File: src/rtl/x_delay_line_decode.sv
// rtl/x_delay_line_decode.sv - delay-line snapshot decode with windowed min/max/sum/bubble statistics
module x_delay_line_decode #(
  parameter int WINDOW_LOG2 = 4,
  parameter int WARMUP      = 3
) (
  input  logic                   i_clk,
  input  logic                   i_rst_n,
  input  logic [31:0]            i_data,
  input  logic                   i_en,
  input  logic                   i_ready,
  output logic [5:0]             o_last,
  output logic                   o_valid,
  output logic [5:0]             o_min,
  output logic [5:0]             o_max,
  output logic [5+WINDOW_LOG2:0] o_sum,
  output logic [WINDOW_LOG2:0]   o_bubbles,
  output logic                   o_ovf
);
  localparam int         W      = WINDOW_LOG2;
  localparam logic [3:0] WARM_N = 4'(WARMUP);
  localparam logic [W:0] WIN_N  = (W+1)'(1) << W;
  localparam logic [5:0] MIN_INIT = 6'd63;

  logic [31:0]  norm;
  logic [5:0]   cnt;
  logic         bub;
  logic         found;

  logic [3:0]   warm_q;
  logic [5:0]   last_q;
  logic         bub_q;
  logic         fold_q;
  logic         warm_done;

  logic [W:0]   acc_n_q,   acc_n_d;
  logic [5:0]   acc_min_q, acc_min_d;
  logic [5:0]   acc_max_q, acc_max_d;
  logic [5+W:0] acc_sum_q, acc_sum_d;
  logic [W:0]   acc_bub_q, acc_bub_d;

  logic [5:0]   res_min_q, res_min_d;
  logic [5:0]   res_max_q, res_max_d;
  logic [5+W:0] res_sum_q, res_sum_d;
  logic [W:0]   res_bub_q, res_bub_d;
  logic         valid_q,   valid_d;
  logic         ovf_q,     ovf_d;

  logic [W:0]   n_inc;
  logic [5:0]   min_nx;
  logic [5:0]   max_nx;
  logic [5+W:0] sum_nx;
  logic [W:0]   bub_nx;
  logic         complete;

  // Flip so propagated taps read 1, then find the first 0 and any 1 beyond it.
  always_comb begin
    norm  = i_data[0] ? i_data : ~i_data;
    cnt   = 6'd32;
    bub   = 1'b0;
    found = 1'b0;
    for (int i = 0; i < 32; i++) begin
      if (!found && !norm[i]) begin
        cnt   = 6'(i);
        found = 1'b1;
      end else if (found && norm[i]) begin
        bub = 1'b1;
      end
    end
  end

  assign warm_done = (warm_q == WARM_N);

  always_ff @(posedge i_clk or negedge i_rst_n) begin
    if (!i_rst_n) begin
      warm_q <= 4'd0;
      last_q <= 6'd0;
      bub_q  <= 1'b0;
      fold_q <= 1'b0;
    end else begin
      if (!warm_done) begin
        warm_q <= warm_q + 4'd1;
      end else begin
        last_q <= cnt;
        bub_q  <= bub;
      end
      fold_q <= warm_done && i_en;
    end
  end

  // Enable travels with its sample, so a disabled sample resets the window.
  always_comb begin
    n_inc    = acc_n_q + (W+1)'(1);
    min_nx   = (last_q < acc_min_q) ? last_q : acc_min_q;
    max_nx   = (last_q > acc_max_q) ? last_q : acc_max_q;
    sum_nx   = acc_sum_q + {{W{1'b0}}, last_q};
    bub_nx   = acc_bub_q + {{W{1'b0}}, bub_q};
    complete = fold_q && (n_inc == WIN_N);

    acc_n_d   = '0;
    acc_min_d = MIN_INIT;
    acc_max_d = 6'd0;
    acc_sum_d = '0;
    acc_bub_d = '0;
    if (fold_q && !complete) begin
      acc_n_d   = n_inc;
      acc_min_d = min_nx;
      acc_max_d = max_nx;
      acc_sum_d = sum_nx;
      acc_bub_d = bub_nx;
    end

    res_min_d = res_min_q;
    res_max_d = res_max_q;
    res_sum_d = res_sum_q;
    res_bub_d = res_bub_q;
    valid_d   = valid_q;
    ovf_d     = ovf_q;
    if (complete) begin
      res_min_d = min_nx;
      res_max_d = max_nx;
      res_sum_d = sum_nx;
      res_bub_d = bub_nx;
      valid_d   = 1'b1;
      if (valid_q && !i_ready) begin
        ovf_d = 1'b1;
      end
    end else if (valid_q && i_ready) begin
      valid_d = 1'b0;
      ovf_d   = 1'b0;
    end
  end

  always_ff @(posedge i_clk or negedge i_rst_n) begin
    if (!i_rst_n) begin
      acc_n_q   <= '0;
      acc_min_q <= MIN_INIT;
      acc_max_q <= 6'd0;
      acc_sum_q <= '0;
      acc_bub_q <= '0;
      res_min_q <= 6'd0;
      res_max_q <= 6'd0;
      res_sum_q <= '0;
      res_bub_q <= '0;
      valid_q   <= 1'b0;
      ovf_q     <= 1'b0;
    end else begin
      acc_n_q   <= acc_n_d;
      acc_min_q <= acc_min_d;
      acc_max_q <= acc_max_d;
      acc_sum_q <= acc_sum_d;
      acc_bub_q <= acc_bub_d;
      res_min_q <= res_min_d;
      res_max_q <= res_max_d;
      res_sum_q <= res_sum_d;
      res_bub_q <= res_bub_d;
      valid_q   <= valid_d;
      ovf_q     <= ovf_d;
    end
  end

  assign o_last    = last_q;
  assign o_valid   = valid_q;
  assign o_min     = res_min_q;
  assign o_max     = res_max_q;
  assign o_sum     = res_sum_q;
  assign o_bubbles = res_bub_q;
  assign o_ovf     = ovf_q;

endmodule

File: config.mk
export PLATFORM = asap7
export DESIGN_NAME = x_delay_line_decode
export DESIGN_NICKNAME = d
export VERILOG_FILES = /design/src/rtl/x_delay_line_decode.sv
export SDC_FILE = /design/constraint.sdc
export NUM_CORES = 1
export LEC_CHECK = 0
export ABC_CLOCK_PERIOD_IN_PS = 550
export BUFFER_PORTS_ARGS = -buffer_cell BUFx4_ASAP7_75t_R
export CAP_MARGIN = 20
export CORE_ASPECT_RATIO = 0.75
export CORE_MARGIN = 1
export CORE_UTILIZATION = 59
export CORNER = TC
export CTS_CLUSTER_SIZE = 12
export DETAILED_ROUTE_END_ITERATION = 10
export PLACE_DENSITY_LB_ADDON = 0.08
export RECOVER_POWER = 50
export SLEW_MARGIN = 10
export SYNTH_ARGS = -nofsm -noshare
export SYNTH_HDL_FRONTEND = slang
export SYNTH_SLANG_ARGS = --single-unit
File: constraint.sdc
# times in ps, capacitances in fF
create_clock -name i_clk -period 550 [get_ports i_clk]
set_input_delay 55 -clock i_clk [delete_from_list [all_inputs] [get_ports i_clk]]
set_output_delay 55 -clock i_clk [all_outputs]
set_load 2 [all_outputs]
==> metrics.txt, run 1 <==
post-synthesis async set-or-reset flop share 1.00; fin crit period 438 ps; Mapped Area 72.4 µm²; Lkg Pwr 0.0654 µW; worst hold endpoint o_ovf$_DFFE_PN0P_; CTS tree built; DR DRC count 0; clock sinks 73; Worst Clk Skew 5.24 ps; synth warn 1; Avg Cell Area, Syn 0.133 µm²; worst path arrival time 498 ps; busiest grt layer M2; Setup Crit Path Kind reg2reg; Final TNS setup 0 ps; share of the yosys chip area belonging to registers 0.382; reg2reg start o_last[1]$_DFFE_PN0P_; commonest non-fill, non-tap cell in the layout INVx1; CTS max path bufs 2; n_diodes 0; Vias/cell 7.30; drt wl/cell 1.90 µm; first-pass GRT wire length 2310 µm; WHS Path Cells 2; peak supply drop 1.64 mV; die width 14.8 µm; Worst Setup Start Kind flop; core region area 120 µm²; pin count of the biggest net entering global routing 74; r2r worst-path depth 12; NumNets Final 711; M2 Resource Use GR 0.268; iteration count of the initial detailed-routing pass 4; main combinational cell family by area after synthesis simple AND/OR/NAND/NOR gates; Distinct cells, synth 44; die area 171 µm²; WL final 1410 µm; Setup-failing EPs final 0; CTS clk-pin slew, worst paths 25 ps; HP Class in2reg; Reg2Reg Capture Point o_sum[9]$_DFFE_PN0P_; Rows 35; I/O Buffers 70; max cap viols 0; HPWL Detailed 1090 µm; H-tree Lvls 3; Hold-fix buffers, CTS 0; CTS Buf Count 9; RePlAce Congestion 0.589; Worst setup EP type flop; area grow syn2layout 16.0%; final hold viol count 0; initial core utilization 0.601; critical path peak fanout 6; vias in the first global route 4863; worst hold start i_ready; final period utilization 0.797; xor/xnor cell area share of the yosys netlist 0.0355; setup slack at placement 116 ps; worst-skew pair later-pin latency 64 ps; M4 usage 0.0326; Final Worst Setup Slack 112 ps; Main synth FF type DFFASRHQNx1; worst slew pin tran 373 ps; failing checks slew limit; RSZ-0062 raised after global routing no; cts repair resizes 0; area share of and/or/nand/nor cells after synthesis 0.243; antenna-violating nets left 0; Synth Instances 544; most frequent cells in the layout INVx1, BUFx4, DFFASRHQNx1, TIEHIx1, AO21x1; Root Driver BUFx4; relative slew slack -0.164; DRT iter0 DRCs 244; R2R Setup Slk 112 ps; CP required 609 ps; M3 usage 0.187; post-synthesis compound-gate area fraction 0.237; pwr dens 3930 mW/mm²; share of cells above drive strength 1 0.300; Final Max Tran Viols 74; Overflow after GRT 0; I/O Pins 71; Synth Register Bits 73; Setup Buffers After CTS 0; die height 11.6 µm; gr usage total 0.103; post-synthesis adder-cell area fraction 0.0203; vias 5444; outcome finished, violations left; Max Freq 2280 MHz
-- metal layers --
metal / part of all wire / up-vias / wire [µm]
M7: 0 / - / 0
M6: 0 / 0 / 0
M5: 0.030 / 0 / 42
M4: 0.12 / 56 / 172
M3: 0.46 / 387 / 653
M2: 0.39 / 2966 / 546
M1: - / 2035 / -
-- worst max-delay path, stage by stage (launching register included) --
cell and delay [ps]:
DFFASRHQNx1 79, INVx1 44, FAx1 26, INVx1 18, FAx1 32, MAJx2 42, MAJx2 28, INVx1 13
FAx1 32, OR3x1 47, NOR2x1 15, XNOR2x2 37, AO21x1 21
-- cell usage after synthesis (all sizes together), types with 2 or more instances --
| cell | count | area, µm² |
|---|---|---|
| OA211 | 13 | 1.52 |
| OAI22 | 2 | 0.292 |
| AOI21 | 6 | 0.700 |
| AND3 | 40 | 3.50 |
| XNOR2 | 5 | 0.802 |
| AOI22 | 5 | 0.729 |
| FA | 4 | 0.816 |
| NOR2 | 25 | 2.19 |
| OA31 | 3 | 0.656 |
| AO221 | 9 | 1.33 |
| INV | 79 | 3.46 |
| OR3 | 22 | 1.92 |
| DFFASRHQN | 73 | 27.7 |
| MAJ | 5 | 0.656 |
| BUF | 28 | 2.45 |
| NAND2 | 33 | 2.89 |
| AND5 | 5 | 0.758 |
| OA21 | 19 | 1.94 |
| XOR2 | 11 | 1.76 |
| AND2 | 42 | 3.67 |
| NOR3 | 2 | 0.321 |
| AO32 | 7 | 0.816 |
| AND4 | 6 | 0.642 |
| OAI21 | 18 | 2.10 |
| AOI211 | 11 | 1.92 |
| OR2 | 9 | 0.787 |
| AO21 | 47 | 4.11 |
| OR4 | 6 | 0.612 |
-- final cells by class --
cell class                 count  area (µm²)
timing repair buffer          72        7.29
tie                           73        3.19
tap                           70        2.04
sequential                    73        27.7
multi-input combinational    363        38.8
clock buffer                  10       0.991
inverter                      79        3.46
fill                         639        36.5
clock inverter                 6       0.525
-- metrics by stage --
| stage | area [µm²] | total power [µW] | cells | utilization | hold WS, ps |
|---|---|---|---|---|---|
| 6_report | 83.9 | 330 | 746 | 0.697 | 3.93 |
| 5_1_grt | 83.9 | 341 | 746 | 0.697 | 0.898 |
| 4_1_cts | 84.0 | 330 | 746 | 0.697 | 3.63 |
| 3_5_place_dp | 82.4 | 237 | 730 | 0.685 | 57.7 |
| 3_3_place_gp | 82.4 | 235 | 730 | 0.685 | 56.6 |
| 2_1_floorplan | 75.5 | 215 | 616 | - | 28.3 |
-- logic make-up (layout without fill, tap and decap cells) --
logic type | after synthesis | in the layout
fa+ha+maj | 9 | 9
compound gates | 146 | 146
other cells | 1 | 73
flops | 73 | 73
simple gates | 192 | 192
xor+xnor | 16 | 16
buf+inv | 107 | 167
-- how the worst max path moves through the flow --
stage | end | slack (ps) | start | cells after the start
2_1_floorplan | o_sum[9]$_DFFE_PN0P_ | 130 | o_last[1]$_DFFE_PN0P_ | 12
3_3_place_gp | o_sum[9]$_DFFE_PN0P_ | 122 | o_last[1]$_DFFE_PN0P_ | 12
3_5_place_dp | o_sum[9]$_DFFE_PN0P_ | 116 | o_last[1]$_DFFE_PN0P_ | 12
4_1_cts | o_sum[9]$_DFFE_PN0P_ | 111 | o_last[1]$_DFFE_PN0P_ | 12
5_1_grt | o_sum[9]$_DFFE_PN0P_ | 96 | o_last[1]$_DFFE_PN0P_ | 12
6_report | o_sum[9]$_DFFE_PN0P_ | 112 | o_last[1]$_DFFE_PN0P_ | 12
-- flip-flops by register name (all words and copies together), names as in the netlist, 4 cells and up --
register	flops
acc_sum_q	10
o_sum	10
acc_max_q	6
acc_min_q	6
o_last	6
o_max	6
o_min	6
acc_bub_q	5
acc_n_q	5
o_bubbles	5
warm_q	4
-- power breakdown --
group / leakage, µW / total (µW) / internal, µW / switching (µW)
registers: 0.0111 / 122 / 113 / 9.17
logic: 0.0525 / 113 / 48.1 / 64.5
clock network: 0.00176 / 95.3 / 36.5 / 58.8
total: 0.0654 / 330 / 198 / 132
Power figures use the tool's default switching activity.
==> inputs of run 2 (changes only) <==
Settings changed: ABC_CLOCK_PERIOD_IN_PS 550 to 390, CORE_UTILIZATION 59 to 53.
Clock period 550 ps to 390 ps, I/O delays scaled along.
==> run 2 against run 1 <==
Critical path depth did not move. Largest cell class unchanged. Cell count rose by 2.7%. Flip-flop and latch count did not move. Critical path type unchanged. Worst setup slack got worse by 96 ps. The flow still finishes with violations (slew limit). Via count fell by 1.1%. Largest power group unchanged.
==> metrics.txt, run 2 (synthesized netlist as in run 1, its figures left out) <==
outcome finished, violations left; failing checks slew limit; H-tree Lvls 3 (unchanged); initial core utilization 0.539 (-0.0622); most frequent cells in the layout BUFx4, INVx1, DFFASRHQNx1, TIEHIx1, AO21x1; share of cells above drive strength 1 0.319 (+0.0191); final hold viol count 0 (unchanged); Routed M3 length 653 µm (unchanged); vias in the first global route 4975 (+2.3%); CTS clk-pin slew, worst paths 25 ps (about the same); I/O Buffers 70 (unchanged); antenna-violating nets left 0 (unchanged); NumNets Final 727 (+2.3%); CP dominant cell by count FAx1; HPWL Detailed 1100 µm (+0.54%); Rows 37 (+5.7%); pwr dens 5470 mW/mm² (+39%); Vias/cell 7.03 (-3.7%); CP required 437 ps (-172 ps); setup slack at placement 11.3 ps (-104 ps); gr usage total 0.0932 (-0.0102); DR DRC count 0 (unchanged); worst-skew pair later-pin latency 65 ps (about the same); fin crit period 375 ps (-63.9 ps); M4 Wirelength 145 µm (-16%); Int Pwr 281 µW (+42%); relative slew slack -0.110 (+0.0539); crit path cell chain NOR2x1 -> FAx1 -> INVx1 -> FAx1 -> MAJx2 -> MAJx2 -> INVx2 -> FAx1 -> OR3x1 -> NOR2x1 -> XNOR2x2 -> AND2x2; worst path arrival time 422 ps (-76 ps); first-pass GRT wire length 2330 µm (+0.61%); WL final 1420 µm (+0.57%); Setup Buffers After CTS 0 (unchanged); slowest CP cell DFFASRHQNx1; Root Driver BUFx4; register area 27.7 µm² (unchanged); DP Area 83.7 µm² (+1.6%); HP Class in2reg; die height 12.1 µm (+4.6%); fin area 85.6 µm² (+2.0%); n_diodes 0 (unchanged); sequential share of power 0.365 (-0.005); pin count of the biggest net entering global routing 74 (unchanged); max cap viols 0 (unchanged); Setup-failing EPs final 0 (unchanged); slowest stage delay, CP 68 ps (-11 ps); Lkg Pwr 0.0678 µW (+3.6%); # fillers 721 (+13%); Final Worst Setup Slack 15.4 ps (-96.1 ps); wl on M2 587 µm (+7.5%); Final Max Tran Viols 74 (unchanged); Max Freq 2670 MHz (+17%); power share of the clock group 0.289 (about the same); critical path peak fanout 3 (-3); die width 15.5 µm (+4.8%); CTS max path bufs 2 (unchanged); iteration count of the initial detailed-routing pass 5 (+1); worst slew pin tran 355 ps (-17.2 ps); core region area 134 µm² (+12%); Overflow after GRT 0 (unchanged); combinational power share 0.345 (+0.004); Sw Share 0.400 (-0.00155); final period utilization 0.960 (+0.163); fin util 0.637 (-0.0595); CTS tree built; Sw Pwr 187 µW (+41%); cts repair resizes 0 (unchanged); Buf/Inv on CP 2 (-1); commonest non-fill, non-tap cell in the layout BUFx4; Top delay family on crit path adder cells; DRT iter0 DRCs 153 (-37%); Setup Crit Path Kind reg2reg; I/O Pins 71 (unchanged); CTS Buf Count 9 (unchanged); multi-input logic area 38.8 µm² (unchanged); peak supply drop 2.24 mV (+36%); Worst Setup Start Kind flop; clock sinks 73 (unchanged); Worst Clk Skew 5.72 ps (+0.478 ps); die area 188 µm² (+9.5%); drt wl/cell 1.86 µm (-2.1%); RePlAce Congestion 0.554 (-5.9%); Worst setup EP type flop; area grow syn2layout 18.3%; RSZ-0062 raised after global routing no; vias 5385 (-1.1%)
## run 2: changes by cell type in the layout (fill, tap and decap cells not counted)
cell,delta
INVx6,-1
INVx4,-3
INVx3,+2
INVx1,-2
BUFx3,+13
INVx5,+1
CKINVDCx5p33,+1
BUFx2,+3
INVx2,+2
## run 2: power by group through the flow
stage	Combinational, µW	Sequential (µW)	Clock (µW)
floorplan	129	174	0
global placement	158	175	0
detailed placement	160	175	0
CTS	161	171	137
global route	170	172	142
finish	162	171	135
## run 2: final timing paths
path | endpoint | startpoint | slack (ps) | cells past startpoint
hold reg to reg | o_min[5]$_DFFE_PN0P_ | o_min[5]$_DFFE_PN0P_ | 57 | 1
min in group asynchronous | o_min[3]$_DFFE_PN0P_ | i_rst_n | 45 | 2
setup / recovery | acc_sum_q[9]$_DFF_PN0_ | acc_sum_q[0]$_DFF_PN0_ | 15 | 12
setup reg to reg | acc_sum_q[9]$_DFF_PN0_ | acc_sum_q[0]$_DFF_PN0_ | 15 | 12
hold / removal | o_ovf$_DFFE_PN0P_ | i_ready | 4 | 3
max in group asynchronous | acc_min_q[5]$_DFF_PN1_ | i_rst_n | 204 | 2
## run 2: area by class of cell
cell class | instances | area share
flip-flops and latches | 73 | 0.323
repair buffers | 88 | 0.101
tie cells | 73 | 0.0373
clock buffers | 10 | 0.0116
multi-input cells | 363 | 0.453
inverters | 79 | 0.0407
clock inverters | 6 | 0.00834
well taps | 74 | 0.0252
## run 2: per-layer routing
layer / GRT usage / share of wire / up-vias
M5: 0.0191 / 0.025 / 0
M1: - / - / 2068
M3: 0.171 / 0.46 / 328
M6: 0 / 0 / 0
M7: 0 / 0 / -
M4: 0.0321 / 0.10 / 46
M2: 0.237 / 0.41 / 2943
## run 2: metrics by stage
step | total power [µW] | std cells | hold slack, ps | setup TNS (ps)
6_report | 468 | 766 | 3.67 | 0
5_1_grt | 484 | 766 | 1.32 | 0
4_1_cts | 469 | 765 | 2.41 | 0
3_5_place_dp | 335 | 747 | 57.4 | 0
3_3_place_gp | 333 | 747 | 56.6 | 0
2_1_floorplan | 303 | 616 | 12.3 | -30.4
## run 2: repair_timing
item / in CTS / in global routing
endpoints found under the hold margin: 3 / 4
hold buffers: 2 / 1
setup endpoints to repair: 0 / 2
## run 2: worst register-to-register path, stage delays in order, from the launching register on
cell and delay, ps:
DFFASRHQNx1 68, NOR2x1 20, FAx1 25, INVx1 18, FAx1 35, MAJx2 34, MAJx2 23, INVx2 9
FAx1 27, OR3x1 32, NOR2x1 15, XNOR2x2 32, AND2x2 20
==> inputs of run 3 (changes only) <==
Settings changed: CORE_ASPECT_RATIO 0.75 to 1.2, SKIP_CTS_REPAIR_TIMING from default to 1.
==> run 3 against run 2 <==
Worst hold slack gained 0.76 ps. Die area shrank 0.16%. Sequential power is essentially flat. Count of clock-buffer cells in the layout grew 1. Fmax grew 3.0%. The run still ends with slew limit unresolved. First-iteration DRC count shrank 10%. Sequential share of layout area shrank 0.20 points.
==> metrics.txt, run 3 (synthesized netlist as in run 1, its figures left out) <==
outcome finished, violations left; failing checks slew limit; RSZ-0062 raised after global routing no; die height 14.8 µm (+22%); # fillers 749 (+3.9%); most frequent cells in the layout BUFx4, INVx1, DFFASRHQNx1, TIEHIx1, AO21x1; placed cells 765 (+2.4%); final period utilization 0.933 (-0.0277); DRT iter0 DRCs 137 (-10%); worst slew pin tran 353 ps (-2.65 ps); first-pass GRT wire length 2280 µm (-1.8%); Worst setup EP type flop; WL final 1360 µm (-4.6%); Rows 47 (+27%); peak supply drop 3.68 mV (+64%); initial core utilization 0.536 (-0.00267); vias 5285 (-1.9%); HPWL Detailed 1060 µm (-3.6%); Worst Setup Start Kind flop; commonest non-fill, non-tap cell in the layout BUFx4; I/O Buffers 70 (unchanged); clock sinks 73 (unchanged); register area 27.7 µm² (unchanged); Worst Clk Skew 5.88 ps (+0.164 ps); Lkg Pwr 0.0679 µW (+0.18%); Setup-failing EPs final 0 (unchanged); worst-skew pair later-pin latency 65 ps (about the same); H-tree Lvls 3 (unchanged); Non-Filler Instances 785 (+2.5%); Final Max Tran Viols 74 (unchanged); Sw Share 0.390 (-0.00928); Vias/cell 6.73 (-4.2%); CP required 450 ps (+13 ps); core region area 135 µm² (+0.50%); max cap viols 0 (unchanged); n_diodes 0 (unchanged); Max Freq 2750 MHz (+3.0%); critical path peak fanout 3 (unchanged); relative slew slack -0.102 (+0.00829); multi-input logic area 38.8 µm² (unchanged); fin crit period 364 ps (-10.8 ps); CTS max path bufs 2 (unchanged); area grow syn2layout 19.0%; antenna-violating nets left 0 (unchanged); power share of the clock group 0.304 (+0.015); CTS tree built; worst path arrival time 424 ps (+2 ps); CTS clk-pin slew, worst paths 24 ps (about the same); pin count of the biggest net entering global routing 74 (unchanged); Root Driver BUFx4; drt wl/cell 1.73 µm (-6.9%); fin area 86.1 µm² (+0.61%); DP Area 84.1 µm² (+0.49%); Sw Pwr 187 µW (-0.14%); NumNets Final 726 (-0.14%); sequential share of power 0.357 (-0.008); Setup Crit Path Kind reg2reg; Int Pwr 292 µW (+3.8%); vias in the first global route 5019 (+0.88%); combinational power share 0.339 (-0.006); DR DRC count 0 (unchanged); HP Class in2reg; CTS Buf Count 9 (unchanged); Overflow after GRT 0 (unchanged); share of cells above drive strength 1 0.318 (-0.000985); RePlAce Congestion 0.541 (-2.4%); pwr dens 5550 mW/mm² (+1.6%); die width 12.7 µm (-18%); Final TNS setup 0 ps (unchanged); gr usage total 0.0920 (-0.00118); I/O Pins 71 (unchanged); iteration count of the initial detailed-routing pass 4 (-1); final hold viol count 0 (unchanged); die area 187 µm² (-0.16%)
run 3: critical path: stages, from the launching register on:
cell and delay [ps]:
DFFASRHQNx1 69, NOR2x1 21, FAx1 20, INVx1 17, FAx1 24, MAJx2 33, MAJx2 27, INVx2 10
FAx1 22, OR3x1 44, NOR2x1 15, XNOR2x2 37, AO21x1 21
run 3: final timing paths:
path / to / from / slack (ps) / depth (start not counted)
min in group asynchronous: o_ovf$_DFFE_PN0P_ / i_rst_n / 35 / 1
min: o_ovf$_DFFE_PN0P_ / i_ready / 4 / 3
max in group asynchronous: acc_min_q[5]$_DFF_PN1_ / i_rst_n / 235 / 1
max reg2reg: o_sum[9]$_DFFE_PN0P_ / acc_sum_q[0]$_DFF_PN0_ / 26 / 12
min reg2reg: o_min[5]$_DFFE_PN0P_ / o_min[5]$_DFFE_PN0P_ / 56 / 1
max: o_sum[9]$_DFFE_PN0P_ / acc_sum_q[0]$_DFF_PN0_ / 26 / 12
run 3: per-layer routing:
layer  track usage  part of all wire  vias to the layer above  routed length, µm
M3           0.204              0.54                      232                735
M5          0.0255             0.028                        0                 38
M1               -                 -                     2065                  -
M6               0                 0                        0                  0
M2           0.190              0.36                     2945                485
M7               0                 0                        -                  0
M4          0.0259             0.072                       43                 98
run 3: stage by stage:
step	power (µW)	util	hold slack (ps)	setup WS, ps
after global placement	334	0.623	56.4	18.1
after detailed placement	336	0.623	57.4	9.62
after CTS	478	0.635	-12.2	8.29
after floorplan	303	-	12.3	-10.9
final	478	0.638	4.43	26.2
after global routing	497	0.638	0.932	4.17
run 3: power by group through the flow:
| stage | Clock (µW) | Sequential (µW) | Combinational (µW) |
|---|---|---|---|
| after global placement | 0 | 175 | 159 |
| after floorplan | 0 | 174 | 129 |
| after CTS | 146 | 171 | 161 |
| after global routing | 154 | 171 | 171 |
| final | 145 | 171 | 162 |
| after detailed placement | 0 | 175 | 160 |
run 3: layout make-up:
type / count / share of cell area
inverter: 79 / 0.0405
multi-input combinational: 363 / 0.450
clock inverter: 5 / 0.00542
clock buffer: 11 / 0.0139
sequential: 73 / 0.321
tap: 94 / 0.0318
timing repair buffer: 87 / 0.100
tie: 73 / 0.0371
